This run uses the ASAP7 PDK with modified .lib files. The gates' delay, capacitance and power values were changed, so the results differ from those of the original ASAP7. The other PDK files (.lef, .gds, wire RC) are unchanged.

## src/rtl/wb_port_arbiter_pkg.sv

```systemverilog
// Shared widths, default sizing and the pending-entry record for the
// register-file write-port arbiter.
package wb_port_arbiter_pkg;

    localparam int REG_AW       = 5;
    localparam int DATA_W       = 32;
    localparam int PEND_DEPTH   = 2;
    localparam int STARVE_LIMIT = 4;

    // One buffered multi-cycle-unit result waiting for the write port.
    typedef struct packed {
        logic [REG_AW-1:0] addr;
        logic [DATA_W-1:0] data;
    } pend_entry_t;

endpackage

```

## src/rtl/wb_port_arbiter_if.sv

```systemverilog
// Bundle of the pipeline, md-unit and register-file write-port signals.
// slave = arbiter side, master = the environment driving it.
interface wb_port_arbiter_if;
    import wb_port_arbiter_pkg::*;

    logic              pipe_we;
    logic [REG_AW-1:0] pipe_a;
    logic [DATA_W-1:0] pipe_wd;
    logic              md_valid;
    logic              md_ready;
    logic [REG_AW-1:0] md_a;
    logic [DATA_W-1:0] md_wd;
    logic              stall;
    logic              grf_we;
    logic [REG_AW-1:0] grf_a;
    logic [DATA_W-1:0] grf_wd;
    logic [1:0]        pend_cnt;

    modport slave (
        input  pipe_we, pipe_a, pipe_wd, md_valid, md_a, md_wd,
        output md_ready, stall, grf_we, grf_a, grf_wd, pend_cnt
    );

    modport master (
        output pipe_we, pipe_a, pipe_wd, md_valid, md_a, md_wd,
        input  md_ready, stall, grf_we, grf_a, grf_wd, pend_cnt
    );

endinterface

```

## src/rtl/wb_pend_fifo.sv

```systemverilog
// Small FIFO holding md results until the write port is free.
// Push into a full FIFO or pop from an empty one is ignored.
module wb_pend_fifo
    import wb_port_arbiter_pkg::*;
#(
    parameter  int DEPTH = 2,
    localparam int PW    = (DEPTH > 1) ? $clog2(DEPTH) : 1,
    localparam int CW    = $clog2(DEPTH + 1)
) (
    input  logic              clk,
    input  logic              reset,
    input  logic              push_i,
    input  pend_entry_t       push_data_i,
    input  logic              pop_i,
    output pend_entry_t       head_o,
    output logic              full_o,
    output logic              empty_o,
    output logic [CW-1:0]     count_o
);

    pend_entry_t   mem_q [DEPTH];
    logic [PW-1:0] wr_ptr_q, rd_ptr_q;
    logic [CW-1:0] cnt_q;
    logic          do_push, do_pop;

    function automatic logic [PW-1:0] ptr_next(input logic [PW-1:0] p);
        return (p == PW'(DEPTH - 1)) ? '0 : p + 1'b1;
    endfunction

    assign full_o  = (cnt_q == CW'(DEPTH));
    assign empty_o = (cnt_q == '0);
    assign count_o = cnt_q;
    assign head_o  = mem_q[rd_ptr_q];
    assign do_push = push_i && !full_o;
    assign do_pop  = pop_i && !empty_o;

    // Storage needs no reset; occupancy is tracked by the pointers/count.
    always_ff @(posedge clk) begin
        if (do_push) mem_q[wr_ptr_q] <= push_data_i;
    end

    // Pointer and occupancy update; push+pop together keeps the count.
    always_ff @(posedge clk or posedge reset) begin
        if (reset) begin
            wr_ptr_q <= '0;
            rd_ptr_q <= '0;
            cnt_q    <= '0;
        end else begin
            if (do_push) wr_ptr_q <= ptr_next(wr_ptr_q);
            if (do_pop)  rd_ptr_q <= ptr_next(rd_ptr_q);
            case ({do_push, do_pop})
                2'b10:   cnt_q <= cnt_q + 1'b1;
                2'b01:   cnt_q <= cnt_q - 1'b1;
                default: cnt_q <= cnt_q;
            endcase
        end
    end

endmodule

```

## src/rtl/wb_port_arbiter.sv

```systemverilog
// Shares the single register-file write port between the pipeline
// writeback and buffered md results. The pipeline normally wins; after
// STARVE_LIMIT consecutive wins over a waiting entry the pipeline is
// stalled for one cycle so the head entry drains.
module wb_port_arbiter
    import wb_port_arbiter_pkg::*;
#(
    parameter int PEND_DEPTH   = wb_port_arbiter_pkg::PEND_DEPTH,
    parameter int STARVE_LIMIT = wb_port_arbiter_pkg::STARVE_LIMIT
) (
    input  logic               clk,
    input  logic               reset,
    wb_port_arbiter_if.slave   bus
);

    localparam int SW = $clog2(STARVE_LIMIT + 1);
    localparam int CW = $clog2(PEND_DEPTH + 1);

    pend_entry_t       push_data, head;
    logic              fifo_full, fifo_empty;
    logic [CW-1:0]     fifo_cnt;
    logic              push, pop, pipe_eff, stall_c, md_ready_c;
    logic [SW-1:0]     starve_q, starve_d;
    logic              grf_we_q, grf_we_d;
    logic [REG_AW-1:0] grf_a_q, grf_a_d;
    logic [DATA_W-1:0] grf_wd_q, grf_wd_d;

    assign push_data = '{addr: bus.md_a, data: bus.md_wd};

    wb_pend_fifo #(.DEPTH(PEND_DEPTH)) u_pend (
        .clk         (clk),
        .reset       (reset),
        .push_i      (push),
        .push_data_i (push_data),
        .pop_i       (pop),
        .head_o      (head),
        .full_o      (fifo_full),
        .empty_o     (fifo_empty),
        .count_o     (fifo_cnt)
    );

    // Arbitration: stall depends only on registered state; pipeline wins
    // unless stalled or targeting r0, otherwise a waiting entry pops.
    always_comb begin
        stall_c    = (starve_q == SW'(STARVE_LIMIT)) && !fifo_empty;
        md_ready_c = !fifo_full && !reset;
        push       = bus.md_valid && md_ready_c;
        pipe_eff   = bus.pipe_we && (bus.pipe_a != '0) && !stall_c;
        pop        = !fifo_empty && !pipe_eff;

        grf_we_d = 1'b0;
        grf_a_d  = grf_a_q;
        grf_wd_d = grf_wd_q;
        if (pipe_eff) begin
            grf_we_d = 1'b1;
            grf_a_d  = bus.pipe_a;
            grf_wd_d = bus.pipe_wd;
        end else if (pop && (head.addr != '0)) begin
            grf_we_d = 1'b1;
            grf_a_d  = head.addr;
            grf_wd_d = head.data;
        end

        if (fifo_empty || pop)
            starve_d = '0;
        else if (pipe_eff)
            starve_d = starve_q + 1'b1;
        else
            starve_d = starve_q;
    end

    // Register the winner and the starvation count.
    always_ff @(posedge clk or posedge reset) begin
        if (reset) begin
            grf_we_q <= 1'b0;
            grf_a_q  <= '0;
            grf_wd_q <= '0;
            starve_q <= '0;
        end else begin
            grf_we_q <= grf_we_d;
            grf_a_q  <= grf_a_d;
            grf_wd_q <= grf_wd_d;
            starve_q <= starve_d;
        end
    end

    assign bus.md_ready = md_ready_c;
    assign bus.stall    = stall_c;
    assign bus.grf_we   = grf_we_q;
    assign bus.grf_a    = grf_a_q;
    assign bus.grf_wd   = grf_wd_q;
    assign bus.pend_cnt = 2'(fifo_cnt);

endmodule
```

## src/flat_wrapper.sv

```systemverilog
// flat-port wrapper written by rule: the top's interface ports become plain ports
module wb_port_arbiter_flat import wb_port_arbiter_pkg::*;
#(
    parameter int PEND_DEPTH   = wb_port_arbiter_pkg::PEND_DEPTH,
    parameter int STARVE_LIMIT = wb_port_arbiter_pkg::STARVE_LIMIT
)
  (clk, reset, bus_pipe_we, bus_pipe_a, bus_pipe_wd, bus_md_valid, bus_md_a, bus_md_wd, bus_md_ready, bus_stall, bus_grf_we, bus_grf_a, bus_grf_wd, bus_pend_cnt);
  wb_port_arbiter_if bus_i ();
  input  logic clk;
  input  logic reset;
  input wire logic [$bits(bus_i.pipe_we)-1:0] bus_pipe_we;
  input wire logic [$bits(bus_i.pipe_a)-1:0] bus_pipe_a;
  input wire logic [$bits(bus_i.pipe_wd)-1:0] bus_pipe_wd;
  input wire logic [$bits(bus_i.md_valid)-1:0] bus_md_valid;
  input wire logic [$bits(bus_i.md_a)-1:0] bus_md_a;
  input wire logic [$bits(bus_i.md_wd)-1:0] bus_md_wd;
  output wire logic [$bits(bus_i.md_ready)-1:0] bus_md_ready;
  output wire logic [$bits(bus_i.stall)-1:0] bus_stall;
  output wire logic [$bits(bus_i.grf_we)-1:0] bus_grf_we;
  output wire logic [$bits(bus_i.grf_a)-1:0] bus_grf_a;
  output wire logic [$bits(bus_i.grf_wd)-1:0] bus_grf_wd;
  output wire logic [$bits(bus_i.pend_cnt)-1:0] bus_pend_cnt;
  assign bus_i.pipe_we = bus_pipe_we;
  assign bus_i.pipe_a = bus_pipe_a;
  assign bus_i.pipe_wd = bus_pipe_wd;
  assign bus_i.md_valid = bus_md_valid;
  assign bus_i.md_a = bus_md_a;
  assign bus_i.md_wd = bus_md_wd;
  assign bus_md_ready = bus_i.md_ready;
  assign bus_stall = bus_i.stall;
  assign bus_grf_we = bus_i.grf_we;
  assign bus_grf_a = bus_i.grf_a;
  assign bus_grf_wd = bus_i.grf_wd;
  assign bus_pend_cnt = bus_i.pend_cnt;
  wb_port_arbiter #(.PEND_DEPTH(PEND_DEPTH), .STARVE_LIMIT(STARVE_LIMIT)) u_core (.clk(clk), .reset(reset), .bus(bus_i));
endmodule
```

## config.mk

```make
export PLATFORM = asap7
export DESIGN_NAME = wb_port_arbiter_flat
export DESIGN_NICKNAME = d
export VERILOG_FILES = /design/src/rtl/wb_port_arbiter_pkg.sv /design/src/rtl/wb_port_arbiter_if.sv /design/src/rtl/wb_pend_fifo.sv /design/src/rtl/wb_port_arbiter.sv /design/src/flat_wrapper.sv
export SDC_FILE = /design/constraint.sdc
export NUM_CORES = 1
export LEC_CHECK = 0
export BUFFER_PORTS_ARGS = -buffer_cell BUFx2_ASAP7_75t_R
export CAP_MARGIN = 20
export CORE_MARGIN = 3
export CORE_UTILIZATION = 35
export CORNER = WC
export CTS_CLUSTER_SIZE = 24
export DETAILED_ROUTE_END_ITERATION = 8
export PLACE_DENSITY_LB_ADDON = 0.1
export SLEW_MARGIN = 25
export SYNTH_ARGS = -nofsm -noshare
export SYNTH_HDL_FRONTEND = slang
export SYNTH_HIERARCHICAL = 1
export SYNTH_MINIMUM_KEEP_SIZE = 0
export SYNTH_SLANG_ARGS = --single-unit
export WC_NLDM_LIB_FILES = /design/modified/asap7sc7p5t_AO_RVT_SS_nldm_211120.lib /design/modified/asap7sc7p5t_INVBUF_RVT_SS_nldm_220122.lib /design/modified/asap7sc7p5t_OA_RVT_SS_nldm_211120.lib /design/modified/asap7sc7p5t_SIMPLE_RVT_SS_nldm_211120.lib /design/modified/asap7sc7p5t_SEQ_RVT_SS_nldm_220123.lib
```

## constraint.sdc

```tcl
# times in ps, capacitances in fF
create_clock -name clk -period 455 [get_ports clk]
set_input_delay 68.25 -clock clk [delete_from_list [all_inputs] [get_ports clk]]
set_output_delay 68.25 -clock clk [all_outputs]
set_load 1 [all_outputs]
```

## asap7_excerpts/config.mk

```make
# From asap7/config.mk (excerpt)
# A value set with ?= is a default, which the design's own settings replace.
export DONT_USE_CELLS          = *x1p*_ASAP7* *xp*_ASAP7*
export DONT_USE_CELLS          += SDF* ICG*
export IO_PLACER_H             ?= M4
export IO_PLACER_V             ?= M5
export PLACE_DENSITY ?= 0.60
export MIN_ROUTING_LAYER       ?= M2
export MIN_CLK_ROUTING_LAYER   ?= M4
export MAX_ROUTING_LAYER       ?= M7
```

## asap7_excerpts/tech.lef

```lef
# From asap7/lef/asap7_tech_1x_201209.lef (excerpt)
LAYER M2
  TYPE ROUTING ;
  DIRECTION HORIZONTAL ;
  WIDTH 0.018 ;
  PITCH 0.045 0.036 ;
END M2
LAYER M3
  TYPE ROUTING ;
  DIRECTION VERTICAL ;
  PITCH 0.036 ;
  WIDTH 0.018 ;
END M3
LAYER M4
  TYPE ROUTING ;
  DIRECTION HORIZONTAL ;
  PITCH 0.048 ;
  WIDTH 0.024 ;
END M4
LAYER M5
  TYPE ROUTING ;
  DIRECTION VERTICAL ;
  PITCH 0.048 ;
  WIDTH 0.024 ;
END M5
LAYER M6
  TYPE ROUTING ;
  DIRECTION HORIZONTAL ;
  PITCH 0.064 ;
  WIDTH 0.032 ;
END M6
LAYER M7
  TYPE ROUTING ;
  DIRECTION VERTICAL ;
  PITCH 0.064 ;
  WIDTH 0.032 ;
  TYPE ROUTING ;
  DIRECTION VERTICAL ;
END M7
# From asap7/lef/asap7sc7p5t_28_R_1x_220121a.lef (excerpt)
SITE asap7sc7p5t
  CLASS CORE ;
  SIZE 0.054 BY 0.270 ;
END asap7sc7p5t
```

## asap7_excerpts/setRC.tcl

```tcl
# From asap7/setRC.tcl (excerpt)
# Resistance in kohm and capacitance in fF, per um of wire. Final timing uses extracted values instead.
set_layer_rc -layer M2 -resistance 4.62311E-02 -capacitance 1.84542E-01
set_layer_rc -layer M3 -resistance 3.63251E-02 -capacitance 1.53955E-01
set_layer_rc -layer M4 -resistance 2.03083E-02 -capacitance 1.89434E-01
set_layer_rc -layer M5 -resistance 1.93005E-02 -capacitance 1.71593E-01
set_layer_rc -layer M6 -resistance 1.18619E-02 -capacitance 1.76146E-01
set_layer_rc -layer M7 -resistance 1.25311E-02 -capacitance 1.47030E-01
set_wire_rc -signal -resistance 3.23151E-02 -capacitance 1.73323E-01
set_wire_rc -clock -resistance 5.13971E-02 -capacitance 1.44549E-01
```

## asap7_excerpts/modified/cells.lib

```liberty
/* modified .lib: these are not the original PDK's values */
/* An excerpt, not the whole library; the values are the modified ones that the flow read. Cells:
   for some kinds of gate, the type with the most total area after synthesis. It also covers part of
   the worst setup path after synthesis. Some of that path's arcs have their delay table, with only
   the index points near the path's slews and loads. Where several tables fit an arc's edges, the
   slowest sets its delay; tables that set no delay on this path are left out. The other tables are
   samples, cut to their first index points. Units and nominal conditions, the same in each file,
   are given once. Everything else is left out. */
/* /design/modified/asap7sc7p5t_AO_RVT_SS_nldm_211120.lib (modified) */
library (asap7sc7p5t_AO_RVT_SS_nldm_211120) {
  delay_model : table_lookup;
  capacitive_load_unit (1,ff);
  leakage_power_unit : "1pW";
  time_unit : "1ps";
  voltage_unit : "1V";
  nom_voltage : 0.63;
  lu_table_template (delay_template_7x7_x1) {
    variable_1 : input_net_transition;
    variable_2 : total_output_net_capacitance;
  }
  power_lut_template (power_template_7x7_x1) {
    variable_1 : input_transition_time;
    variable_2 : total_output_net_capacitance;
  }
  cell (AO21x1_ASAP7_75t_R) {
    area : 0.08748;
    leakage_power () {
      value : 606.317;
    }
    pin (Y) {
      direction : output;
      function : "(A1 * A2) + (B)";
      max_capacitance : 46.08;
      timing () {
        related_pin : "A2";
        timing_sense : positive_unate;
        timing_type : combinational;
        cell_rise (delay_template_7x7_x1) {
          index_1 ("5, 10, 20");
          index_2 ("0.72, 1.44");
          values ( \
            "15.9026, 19.3035", \
            "16.8665, 20.2587", \
            "18.9959, 22.3809" \
          );
        }
      }
      internal_power () {
        related_pin : "B";
        when : "(!A1 * !A2)";
        rise_power (power_template_7x7_x1) {
          index_1 ("5, 10, 20");
          index_2 ("0.72, 1.44");
          values ( \
            "0.0668796, 0.0690736", \
            "0.0649423, 0.0672212", \
            "0.0613804, 0.0633968" \
          );
        }
      }
    }
    pin (A1) {
      direction : input;
      capacitance : 0.401315;
    }
    pin (A2) {
      direction : input;
      capacitance : 0.412037;
    }
    pin (B) {
      direction : input;
      capacitance : 0.41273;
    }
  }
}
/* /design/modified/asap7sc7p5t_INVBUF_RVT_SS_nldm_220122.lib (modified) */
library (asap7sc7p5t_INVBUF_RVT_SS_nldm_211120) {
  lu_table_template (delay_template_7x7_x1) {
    variable_1 : input_net_transition;
    variable_2 : total_output_net_capacitance;
  }
  cell (BUFx2_ASAP7_75t_R) {
    area : 0.0729;
    pin (Y) {
      direction : output;
      function : "A";
      max_capacitance : 92.16;
      timing () {
        related_pin : "A";
        timing_sense : positive_unate;
        timing_type : combinational;
        cell_rise (delay_template_7x7_x1) {
          index_1 ("20, 40");
          index_2 ("5.76, 11.52");
          values ( \
            "34.9751, 49.5534", \
            "40.306, 54.8189" \
          );
        }
      }
    }
    pin (A) {
      direction : input;
      capacitance : 0.42546;
    }
  }
  cell (BUFx3_ASAP7_75t_R) {
    area : 0.08748;
    leakage_power () {
      value : 1442.71;
    }
    pin (Y) {
      direction : output;
      function : "A";
      max_capacitance : 92.16;
    }
    pin (A) {
      direction : input;
      capacitance : 0.493674;
    }
  }
  cell (INVx1_ASAP7_75t_R) {
    area : 0.04374;
    leakage_power () {
      value : 487.939;
    }
    pin (Y) {
      direction : output;
      function : "!A";
      max_capacitance : 46.08;
      timing () {
        related_pin : "A";
        timing_sense : negative_unate;
        timing_type : combinational;
        cell_rise (delay_template_7x7_x1) {
          index_1 ("5, 10");
          index_2 ("0.72, 1.44, 2.88");
          values ( \
            "8.2469, 12.1373, 19.8193", \
            "9.71556, 13.6328, 21.3236" \
          );
        }
      }
    }
    pin (A) {
      direction : input;
      capacitance : 0.549828;
    }
  }
}
/* /design/modified/asap7sc7p5t_OA_RVT_SS_nldm_211120.lib (modified) */
library (asap7sc7p5t_OA_RVT_SS_nldm_211120) {
  lu_table_template (delay_template_7x7_x1) {
    variable_1 : input_net_transition;
    variable_2 : total_output_net_capacitance;
  }
  power_lut_template (power_template_7x7_x1) {
    variable_1 : input_transition_time;
    variable_2 : total_output_net_capacitance;
  }
  cell (OA21x2_ASAP7_75t_R) {
    area : 0.10206;
    leakage_power () {
      value : 1746.98;
    }
    pin (Y) {
      direction : output;
      function : "(A1 * B) + (A2 * B)";
      max_capacitance : 92.16;
      timing () {
        related_pin : "B";
        timing_sense : positive_unate;
        timing_type : combinational;
        when : "(A1 * !A2)";
        cell_fall (delay_template_7x7_x1) {
          index_1 ("10, 20");
          index_2 ("1.44, 2.88, 5.76");
          values ( \
            "21.5808, 25.2149, 31.4772", \
            "24.6081, 28.2458, 34.5169" \
          );
        }
      }
      internal_power () {
        related_pin : "B";
        when : "(!A1 * A2)";
        rise_power (power_template_7x7_x1) {
          index_1 ("5, 10, 20");
          index_2 ("1.44, 2.88");
          values ( \
            "0.0757097, 0.0790356", \
            "0.0746504, 0.0778591", \
            "0.0728613, 0.0757669" \
          );
        }
      }
    }
    pin (A1) {
      direction : input;
      capacitance : 0.600216;
    }
    pin (A2) {
      direction : input;
      capacitance : 0.635221;
    }
    pin (B) {
      direction : input;
      capacitance : 0.621981;
    }
  }
}
/* /design/modified/asap7sc7p5t_SIMPLE_RVT_SS_nldm_211120.lib (modified) */
library (asap7sc7p5t_SIMPLE_RVT_SS_nldm_211120) {
  lu_table_template (delay_template_7x7_x1) {
    variable_1 : input_net_transition;
    variable_2 : total_output_net_capacitance;
  }
  cell (AND3x1_ASAP7_75t_R) {
    area : 0.08748;
    leakage_power () {
      value : 859.446;
    }
    pin (Y) {
      direction : output;
      function : "(A * B * C)";
      max_capacitance : 46.08;
      timing () {
        related_pin : "A";
        timing_sense : positive_unate;
        timing_type : combinational;
        cell_rise (delay_template_7x7_x1) {
          index_1 ("5, 10");
          index_2 ("0.72, 1.44, 2.88");
          values ( \
            "27.5085, 32.5128, 41.1943", \
            "28.5469, 33.5216, 42.228" \
          );
        }
      }
    }
    pin (A) {
      direction : input;
      capacitance : 0.559641;
    }
    pin (B) {
      direction : input;
      capacitance : 0.521356;
    }
    pin (C) {
      direction : input;
      capacitance : 0.52055;
    }
  }
  cell (NAND2x1_ASAP7_75t_R) {
    area : 0.08748;
    leakage_power () {
      value : 724.129;
    }
    pin (Y) {
      direction : output;
      function : "(!A) + (!B)";
      max_capacitance : 46.08;
    }
    pin (A) {
      direction : input;
      capacitance : 0.841658;
    }
    pin (B) {
      direction : input;
      capacitance : 0.841244;
    }
  }
  cell (NAND2x2_ASAP7_75t_R) {
    area : 0.1458;
    pin (Y) {
      direction : output;
      function : "(!A) + (!B)";
      max_capacitance : 92.16;
      timing () {
        related_pin : "B";
        timing_sense : negative_unate;
        timing_type : combinational;
        cell_rise (delay_template_7x7_x1) {
          index_1 ("5, 10, 20");
          index_2 ("2.88, 5.76, 11.52, 23.04");
          values ( \
            "12.2248, 18.8339, 31.8437, 57.7142", \
            "13.4315, 19.9966, 33.0474, 58.9357", \
            "15.7472, 22.467, 35.5505, 61.4572" \
          );
        }
      }
    }
    pin (A) {
      direction : input;
      capacitance : 1.63001;
    }
    pin (B) {
      direction : input;
      capacitance : 1.73896;
    }
  }
  cell (NOR2x1_ASAP7_75t_R) {
    area : 0.08748;
    leakage_power () {
      value : 1068.5;
    }
    pin (Y) {
      direction : output;
      function : "(!A * !B)";
      max_capacitance : 46.08;
      timing () {
        related_pin : "A";
        timing_sense : negative_unate;
        timing_type : combinational;
        cell_rise (delay_template_7x7_x1) {
          index_1 ("5, 10");
          index_2 ("0.72, 1.44, 2.88");
          values ( \
            "11.1558, 14.8758, 22.2348", \
            "12.4614, 16.2091, 23.5983" \
          );
        }
      }
    }
    pin (A) {
      direction : input;
      capacitance : 0.742762;
    }
    pin (B) {
      direction : input;
      capacitance : 0.754967;
    }
  }
  cell (OR4x1_ASAP7_75t_R) {
    area : 0.10206;
    leakage_power () {
      value : 464.828;
    }
    pin (Y) {
      direction : output;
      function : "(A) + (B) + (C) + (D)";
      max_capacitance : 46.08;
    }
    pin (A) {
      direction : input;
      capacitance : 0.47089;
    }
    pin (B) {
      direction : input;
      capacitance : 0.433398;
    }
    pin (C) {
      direction : input;
      capacitance : 0.429975;
    }
    pin (D) {
      direction : input;
      capacitance : 0.446204;
    }
  }
  cell (OR5x1_ASAP7_75t_R) {
    area : 0.11664;
    pin (Y) {
      direction : output;
      function : "(A) + (B) + (C) + (D) + (E)";
      max_capacitance : 46.08;
      timing () {
        related_pin : "D";
        timing_sense : positive_unate;
        timing_type : combinational;
        cell_fall (delay_template_7x7_x1) {
          index_1 ("10, 20, 40");
          index_2 ("0.72, 1.44");
          values ( \
            "45.2291, 49.7645", \
            "46.4777, 51.0122", \
            "48.5844, 53.1153" \
          );
        }
      }
    }
    pin (A) {
      direction : input;
      capacitance : 0.410599;
    }
    pin (B) {
      direction : input;
      capacitance : 0.369528;
    }
    pin (C) {
      direction : input;
      capacitance : 0.368215;
    }
    pin (D) {
      direction : input;
      capacitance : 0.369303;
    }
    pin (E) {
      direction : input;
      capacitance : 0.400919;
    }
  }
  cell (TIEHIx1_ASAP7_75t_R) {
    area : 0.04374;
    leakage_power () {
      value : 0.552975;
    }
    pin (H) {
      direction : output;
      function : "1";
    }
  }
  cell (XOR2x2_ASAP7_75t_R) {
    area : 0.16038;
    leakage_power () {
      value : 1579.93;
    }
    pin (Y) {
      direction : output;
      function : "(A * !B) + (!A * B)";
      max_capacitance : 92.16;
      timing () {
        related_pin : "A";
        timing_sense : positive_unate;
        timing_type : combinational;
        when : "!B";
        cell_rise (delay_template_7x7_x1) {
          index_1 ("5, 10, 20");
          index_2 ("1.44, 2.88");
          values ( \
            "20.7338, 24.5661", \
            "21.6481, 25.4722", \
            "23.223, 27.047" \
          );
        }
      }
    }
    pin (A) {
      direction : input;
      capacitance : 0.652386;
    }
    pin (B) {
      direction : input;
      capacitance : 0.69389;
    }
  }
}
/* /design/modified/asap7sc7p5t_SEQ_RVT_SS_nldm_220123.lib (modified) */
library (asap7sc7p5t_SEQ_RVT_SS_nldm_220123) {
  lu_table_template (delay_template_7x7) {
    variable_1 : input_net_transition;
    variable_2 : total_output_net_capacitance;
  }
  power_lut_template (passive_power_template_7x1) {
    variable_1 : input_transition_time;
  }
  cell (DFFASRHQNx1_ASAP7_75t_R) {
    area : 0.37908;
    pin (QN) {
      direction : output;
      function : "IQN";
      max_capacitance : 46.08;
      timing () {
        related_pin : "CLK";
        timing_sense : non_unate;
        timing_type : rising_edge;
        cell_rise (delay_template_7x7) {
          index_1 ("5, 10");
          index_2 ("0.72, 1.44");
          values ( \
            "73.9029, 81.8711", \
            "75.708, 83.6906" \
          );
        }
      }
    }
    pin (CLK) {
      direction : input;
      capacitance : 0.503419;
    }
    pin (D) {
      direction : input;
      capacitance : 0.612261;
    }
    pin (RESETN) {
      direction : input;
      capacitance : 0.816669;
    }
    pin (SETN) {
      direction : input;
      capacitance : 1.19064;
    }
    ff (IQN,IQNN) {
      clear : "!SETN";
      clocked_on : "CLK";
      next_state : "!D";
      preset : "!RESETN";
    }
  }
  cell (DFFHQNx1_ASAP7_75t_R) {
    area : 0.2916;
    leakage_power () {
      value : 2109.32;
    }
    pin (QN) {
      direction : output;
      function : "IQN";
      max_capacitance : 46.08;
    }
    pin (CLK) {
      direction : input;
      capacitance : 0.5181;
      internal_power () {
        when : "(!D * !QN)";
        fall_power (passive_power_template_7x1) {
          index_1 ("5, 10, 20");
          values ( \
            "0.257242, 0.256043, 0.253708" \
          );
        }
      }
    }
    pin (D) {
      direction : input;
      capacitance : 0.608682;
    }
    ff (IQN,IQNN) {
      clocked_on : "CLK";
      next_state : "!D";
    }
  }
}
```

(results with the modified .lib)
# Word-level counts from Yosys, hierarchy flattened
# Memories as Yosys holds them, arrays and structs flattened.
# Cells that the tools add are included.
dict set report word_totals {
  reg_bits 45
  ram_bits 74
  input_bits 78
  out_inout_bits 42
  elab_cells 51
  n_memories 1
}
dict set report op_classes {
  addsub 5
  eq_ne 4
  muxes 13
  reduce_logical 21
}
# memory depth width rd rd_clocked_by_memory_dff write_ports line
set mem_list {}
lappend mem_list {u_core.u_pend.mem_q 2 37 1 0 1 wb_pend_fifo.sv:21} ;# pend_entry_t mem_q [DEPTH];
# operator count
set ops {}
lappend ops {{$mux 32} 2}
lappend ops {{$mux 5} 2}
lappend ops {{$reduce_bool 5->1} 2}
lappend ops {{$logic_and 1x1->1} 9}
lappend ops {{$mux 1} 6}
lappend ops {{$mux 3} 2}
lappend ops {{$reduce_bool 2->1} 3}
lappend ops {{$logic_not 1->1} 5}
lappend ops {{$eq 2x2->1 const B} 2}
lappend ops {{$pmux 2 s2} 1}
lappend ops {{$add 3x1->3 const B} 1}
lappend ops {{$eq 3x3->1 const B} 1}
lappend ops {{$add 1x1->1 const B} 2}
lappend ops {{$add 2x1->2 const B} 1}
lappend ops {{$eq 2x1->1 const B} 1}
lappend ops {{$logic_not 2->1} 1}
lappend ops {{$sub 2x1->2 const B} 1}
lappend ops {{$logic_or 1x1->1} 1}

# Longest topological paths before layout
dict set report depth {
  ltp_word 10
  mapped_depth 12
  ltp_nobuf 9
}

# Modules after synthesis
# The synthesis kept the hierarchy.
# module n_inst cells_per_inst area_each_um2
set modules_own_cells {}
lappend modules_own_cells {wb_pend_fifo 1 463 56.964}
lappend modules_own_cells {wb_port_arbiter 1 277 36.931}

# Worst setup path after synthesis
# No wires, ideal clock.
dict set report synth_timing {
  path_type {flip-flop to flip-flop}
  from {register u_core.u_pend.rd_ptr_q}
  to {register u_core.grf_wd_q[10], in the netlist u_core/bus.grf_wd[10]}
  setup_ps 32.7
  t_arrival_ps 364.0
  required_time_ps 422.3
  setup_slack_ps 58.3
  path_stages_with_launch 11
  period_less_slack_ps 396.7
  path_cell_list {DFFASRHQNx1 -> BUFx2 -> BUFx2 -> NAND2x1 -> OA21x2 -> OR5x1 -> BUFx6f -> NAND2x2 -> BUFx6f -> AO21x1 -> OA21x2}
}
# item line
set synth_lines {}
lappend synth_lines {{from (decl)} wb_pend_fifo.sv:22} ;# logic [PW-1:0] wr_ptr_q, rd_ptr_q;
lappend synth_lines {{from (signal assigned)} wb_pend_fifo.sv:50} ;# if (do_pop) rd_ptr_q <= ptr_next(rd_ptr_q);
lappend synth_lines {{to (signal assigned)} wb_port_arbiter.sv:82} ;# grf_wd_q <= grf_wd_d;
lappend synth_lines {{to (decl)} wb_port_arbiter.sv:26} ;# logic [DATA_W-1:0] grf_wd_q, grf_wd_d;

# Final worst setup path
dict set report layout_timing {
  from {register u_core.u_pend.cnt_q[1], in the netlist u_core/u_pend/count_o[1]}
  to {output port bus_stall}
}
dict set report layout_via {
  elab_chain_len 3
}
# item line
set layout_lines {}
lappend layout_lines {{from (decl)} wb_pend_fifo.sv:23} ;# logic [CW-1:0] cnt_q;
lappend layout_lines {{from (signal assigned)} wb_pend_fifo.sv:52} ;# 2'b10: cnt_q <= cnt_q + 1'b1;
lappend layout_lines {{from (signal assigned)} wb_pend_fifo.sv:53} ;# 2'b01: cnt_q <= cnt_q - 1'b1;
lappend layout_lines {{from (signal assigned)} wb_pend_fifo.sv:54} ;# default: cnt_q <= cnt_q;
lappend layout_lines {{$logic_not 2->1} wb_pend_fifo.sv:31} ;# assign empty_o = (cnt_q == '0);
lappend layout_lines {{net u_core.fifo_empty} wb_port_arbiter.sv:20} ;# logic fifo_full, fifo_empty;
lappend layout_lines {{$logic_not 1->1} wb_port_arbiter.sv:45} ;# stall_c = (starve_q == SW'(STARVE_LIMIT)) && !fifo_empty;
lappend layout_lines {{$logic_and 1x1->1} wb_port_arbiter.sv:45}
lappend layout_lines {{to (decl)} flat_wrapper.sv:18} ;# output wire logic [$bits(bus_i.stall)-1:0] bus_stall;
# The timed path passes the listed nets, and every way through them passes these cells.

# The excerpt's cells in the synthesized netlist
# cell_type count total_area_um2
set synth_cell_usage {}
lappend synth_cell_usage {DFFHQNx1 74 21.578}
lappend synth_cell_usage {DFFASRHQNx1 45 17.059}
lappend synth_cell_usage {AO21x1 112 9.798}
lappend synth_cell_usage {OA21x2 73 7.450}
lappend synth_cell_usage {NOR2x1 76 6.648}
lappend synth_cell_usage {BUFx3 72 6.299}
lappend synth_cell_usage {INVx1 86 3.762}
lappend synth_cell_usage {OR4x1 36 3.674}
lappend synth_cell_usage {NAND2x1 39 3.412}
lappend synth_cell_usage {AND3x1 35 3.062}
lappend synth_cell_usage {BUFx2 33 2.406}
lappend synth_cell_usage {XOR2x2 2 0.321}
lappend synth_cell_usage {NAND2x2 1 0.146}
lappend synth_cell_usage {OR5x1 1 0.117}
lappend synth_cell_usage {TIEHIx1 2 0.087}
lappend synth_cell_usage {{other types (21)} 53 8.077}
lappend synth_cell_usage {{all cells} 740 93.895}

# Cell delays on the worst setup path before layout
# No wires, ideal clock.
dict set report synth_path_start {
  path_type {flip-flop to flip-flop}
  launch_clock_arrival_ps 0.0
}
# cell_type arc edge_in_out in_slew_ps load_cap_fF arc_delay_ps
set synth_path_arcs {}
lappend synth_path_arcs {DFFASRHQNx1 {CLK -> QN} {rise -> rise} 0.0 1.28 78.2}
lappend synth_path_arcs {BUFx2 {A -> Y} {rise -> rise} 38.2 6.34 41.3}
lappend synth_path_arcs {BUFx2 {A -> Y} {rise -> rise} 39.4 8.42 46.8}
lappend synth_path_arcs {NAND2x1 {A -> Y} {rise -> fall} 50.7 0.61 13.3}
lappend synth_path_arcs {OA21x2 {B -> Y} {fall -> fall} 12.8 1.24 21.9}
lappend synth_path_arcs {OR5x1 {D -> Y} {fall -> fall} 13.8 0.94 47.1}
lappend synth_path_arcs {BUFx6f {A -> Y} {fall -> fall} 18.3 9.17 27.2}
lappend synth_path_arcs {NAND2x2 {B -> Y} {fall -> rise} 17.6 5.84 22.1}
lappend synth_path_arcs {BUFx6f {A -> Y} {rise -> rise} 36.4 4.41 26.1}
lappend synth_path_arcs {AO21x1 {A2 -> Y} {rise -> rise} 13.6 0.64 17.2}
lappend synth_path_arcs {OA21x2 {A2 -> Y} {rise -> rise} 10.6 0.61 22.7}
dict set report synth_path_end {
  t_arrival_ps 364.0
  required_time_ps 422.3
  setup_slack_ps 58.3
}

(results with the modified .lib)
==> impl_metrics.tcl <==
set metrics [dict create \
    place_congestion 0.535 \
    synth-seq-cells 119 \
    stdcell_area_um2 104 \
    rr_worst_depth 9 \
    p_int_mw 0.581 \
    dpl_worst_slack_ps 71.3 \
    dr.first_iter.drc_count 107 \
    initial_utilization_pct 36.1 \
    ios 120 \
    final_common_cell "BUFx2" \
    routed_wl_um 2150 \
    dr.pass1.iters 4 \
    cts.sinks 119 \
    vias 5975 \
    start_kind "register" \
    grt_pass1_wl_um 3220 \
    clockBufferDepth 2 \
    synth_cell_types 36 \
    seqPwrFrac_pct 30.0 \
    p_switching_mw 0.485 \
    clk_latency_ps 86 \
    avgSynthCellArea_um2 0.127 \
    core_region_area_um2 260 \
    powerDensity_nw_per_um2 10200 \
    crit_fanout 39 \
    path_class "register to output port" \
    maxClockFrequency_ghz 2.28 \
    antenna_cells 0 \
    synth.yosys.seq_area_share_pct 41.1 \
    period_minus_slack_ps 438 \
    die-height_um 22.4 \
    cts_tree "built" \
    wl_per_cell_um 2.21 \
    rsz0062_at_grt "no" \
    crit_required_ps 387 \
    layout-drive-gt1-share_pct 35.1 \
    cts_buffers 17 \
    die_x_um 22.4 \
    post-dp-hpwl_um 1610 \
    dieArea_um2 501 \
    min_path_type "primary input to register" \
    worst-endpoint-arrival_ps 370 \
    ys.warnings.count 34 \
    synth-async-reset-ratio_pct 37.8 \
    grt_overflow 0 \
    worst_pin_slew_ps 178 \
    timing.setup.tns_ps 0 \
    postCtsSetupRepairBufs 0 \
    maxCapViolCount 0 \
    p_clk_share_pct 18.4 \
    synth_top_flop_cell "DFFHQNx1" \
    drv_slew 0 \
    end_kind "output port" \
    synth_top_area_cell "DFFHQNx1" \
    mostFrequentLayoutCells "BUFx2, AO21x1, INVx1" \
    hold_viol_final 0 \
    fp-row-count 59 \
    synthCells 740 \
    grt_pass1_vias 5569 \
    combPwrFrac_pct 51.6 \
    drc 0 \
    min_delay_path_depth 3 \
    finalNetCount 924 \
    fin_crit_sh_pct 96.2 \
    cts_max_level 4 \
    finalPower_mw 1.07 \
    whs_ps 10.6 \
    synth.area.top_cells "DFFHQNx1, DFFASRHQNx1, AO21x1, OA21x2, NOR2x1" \
    grt_max_degree 75 \
    dp_cells 907 \
    clk_pin_slew_ps 18 \
    status "completed" \
    portBuffers 119 \
    antenna_left 0 \
    fillerInstances 1369 \
    slew_headroom_pct 44.5 \
    viasPerCell 6.12 \
    power_leakage_nw 633 \
    fin_cells 976 \
    finish.utilization_pct 40.2 \
    setup_viol 0 \
    synth_top_area_share_pct 23.0 \
    place_area_um2 96.1 \
    netlist_area_um2 93.9 \
    switching_share_pct 45.5 \
    skew_ps 5.43 \
    ir_drop_v 0.00415 \
    area_delta_synth_final_pct 11.2 \
    fin_ws_ps 17.1 \
    cts-root-buf "BUFx4" \
    grt_usage_pct 5.11 \
]
## registers in the layout, indices dropped and copies added, names as in the netlist
name / count
u_core/u_pend/count_o: 2
u_core/bus.grf_wd: 32
u_core/starve_q: 3
u_core/bus.grf_a: 5
u_core/u_pend/mem_q: 74
u_core/u_pend/wr_ptr_q: 1
u_core/u_pend/rd_ptr_q: 1
u_core/bus.grf_we: 1
## synth_stat cells (all sizes together), types with 8 or more instances
cell type	count
AND2	8
AND3	35
AO21	112
BUF	128
DFFASRHQN	45
DFFHQN	74
INV	89
NAND2	40
NOR2	77
OA21	73
OR4	36
## power by group through the flow
stage / clock network [mW] / logic, mW / registers [mW]
3_5_place_dp: 0 / 0.557 / 0.323
3_3_place_gp: 0 / 0.551 / 0.322
5_1_grt: 0.210 / 0.597 / 0.326
2_1_floorplan: 0 / 0.547 / 0.317
4_1_cts: 0.201 / 0.561 / 0.320
6_report: 0.196 / 0.550 / 0.320
## cell type report
type	instances	area [um^2]	share of cell area (%)
multi-input cells	402	37.9	36.3
repair buffers	172	13.0	12.4
flip-flops and latches	119	38.6	37.0
well taps	118	3.44	3.30
tie cells	45	1.97	1.89
inverters	89	3.99	3.83
clock buffers	17	3.37	3.23
clock inverters	14	2.11	2.03
## cell families after synthesis
logic type	Yosys count	synth area share (%)
DFF	119	41.1
other	2	0.0932
buffers and inverters	217	18.4
AOI/OAI and AO/OA	194	19.7
xor gates and xnor gates	3	0.512
and+or+nand+nor	205	20.1
## what timing repair did
item,CTS,global route
gates resized for setup,1,2
endpoints found under the hold margin,70,6
hold buffers,35,3
endpoints found under the setup margin,1,1
## final timing paths
path,to,from,slack (ps)
worst max-delay path,bus_stall,u_core/u_pend/count_o[1],17
worst min-delay path,u_core/bus.grf_a[0],bus_pipe_a[0],11
worst max register to register,u_core/u_pend/mem_q[0][7],u_core/u_pend/count_o[1],63
worst min register to register,u_core/bus.grf_a[0],u_core/bus.grf_a[0],82
max in group asynchronous,u_core/bus.grf_wd[29],reset,290
min in group asynchronous,u_core/u_pend/wr_ptr_q,reset,18
## worst max-delay path, stage by stage (launching register included)
cell         delay, ps
DFFASRHQNx1         90
AND2x2              43
INVx4               11
AND4x2              50
BUFx5               51
BUFx2               34
## metal layers
layer / routed length, um / track usage (%)
M2: 989 / 12.2
M5: 146 / 2.48
M7: 0 / 0
M6: 0 / 0
M3: 822 / 8.01
M4: 195 / 2.72
Note: power is estimated with default switching activity, not from simulation.
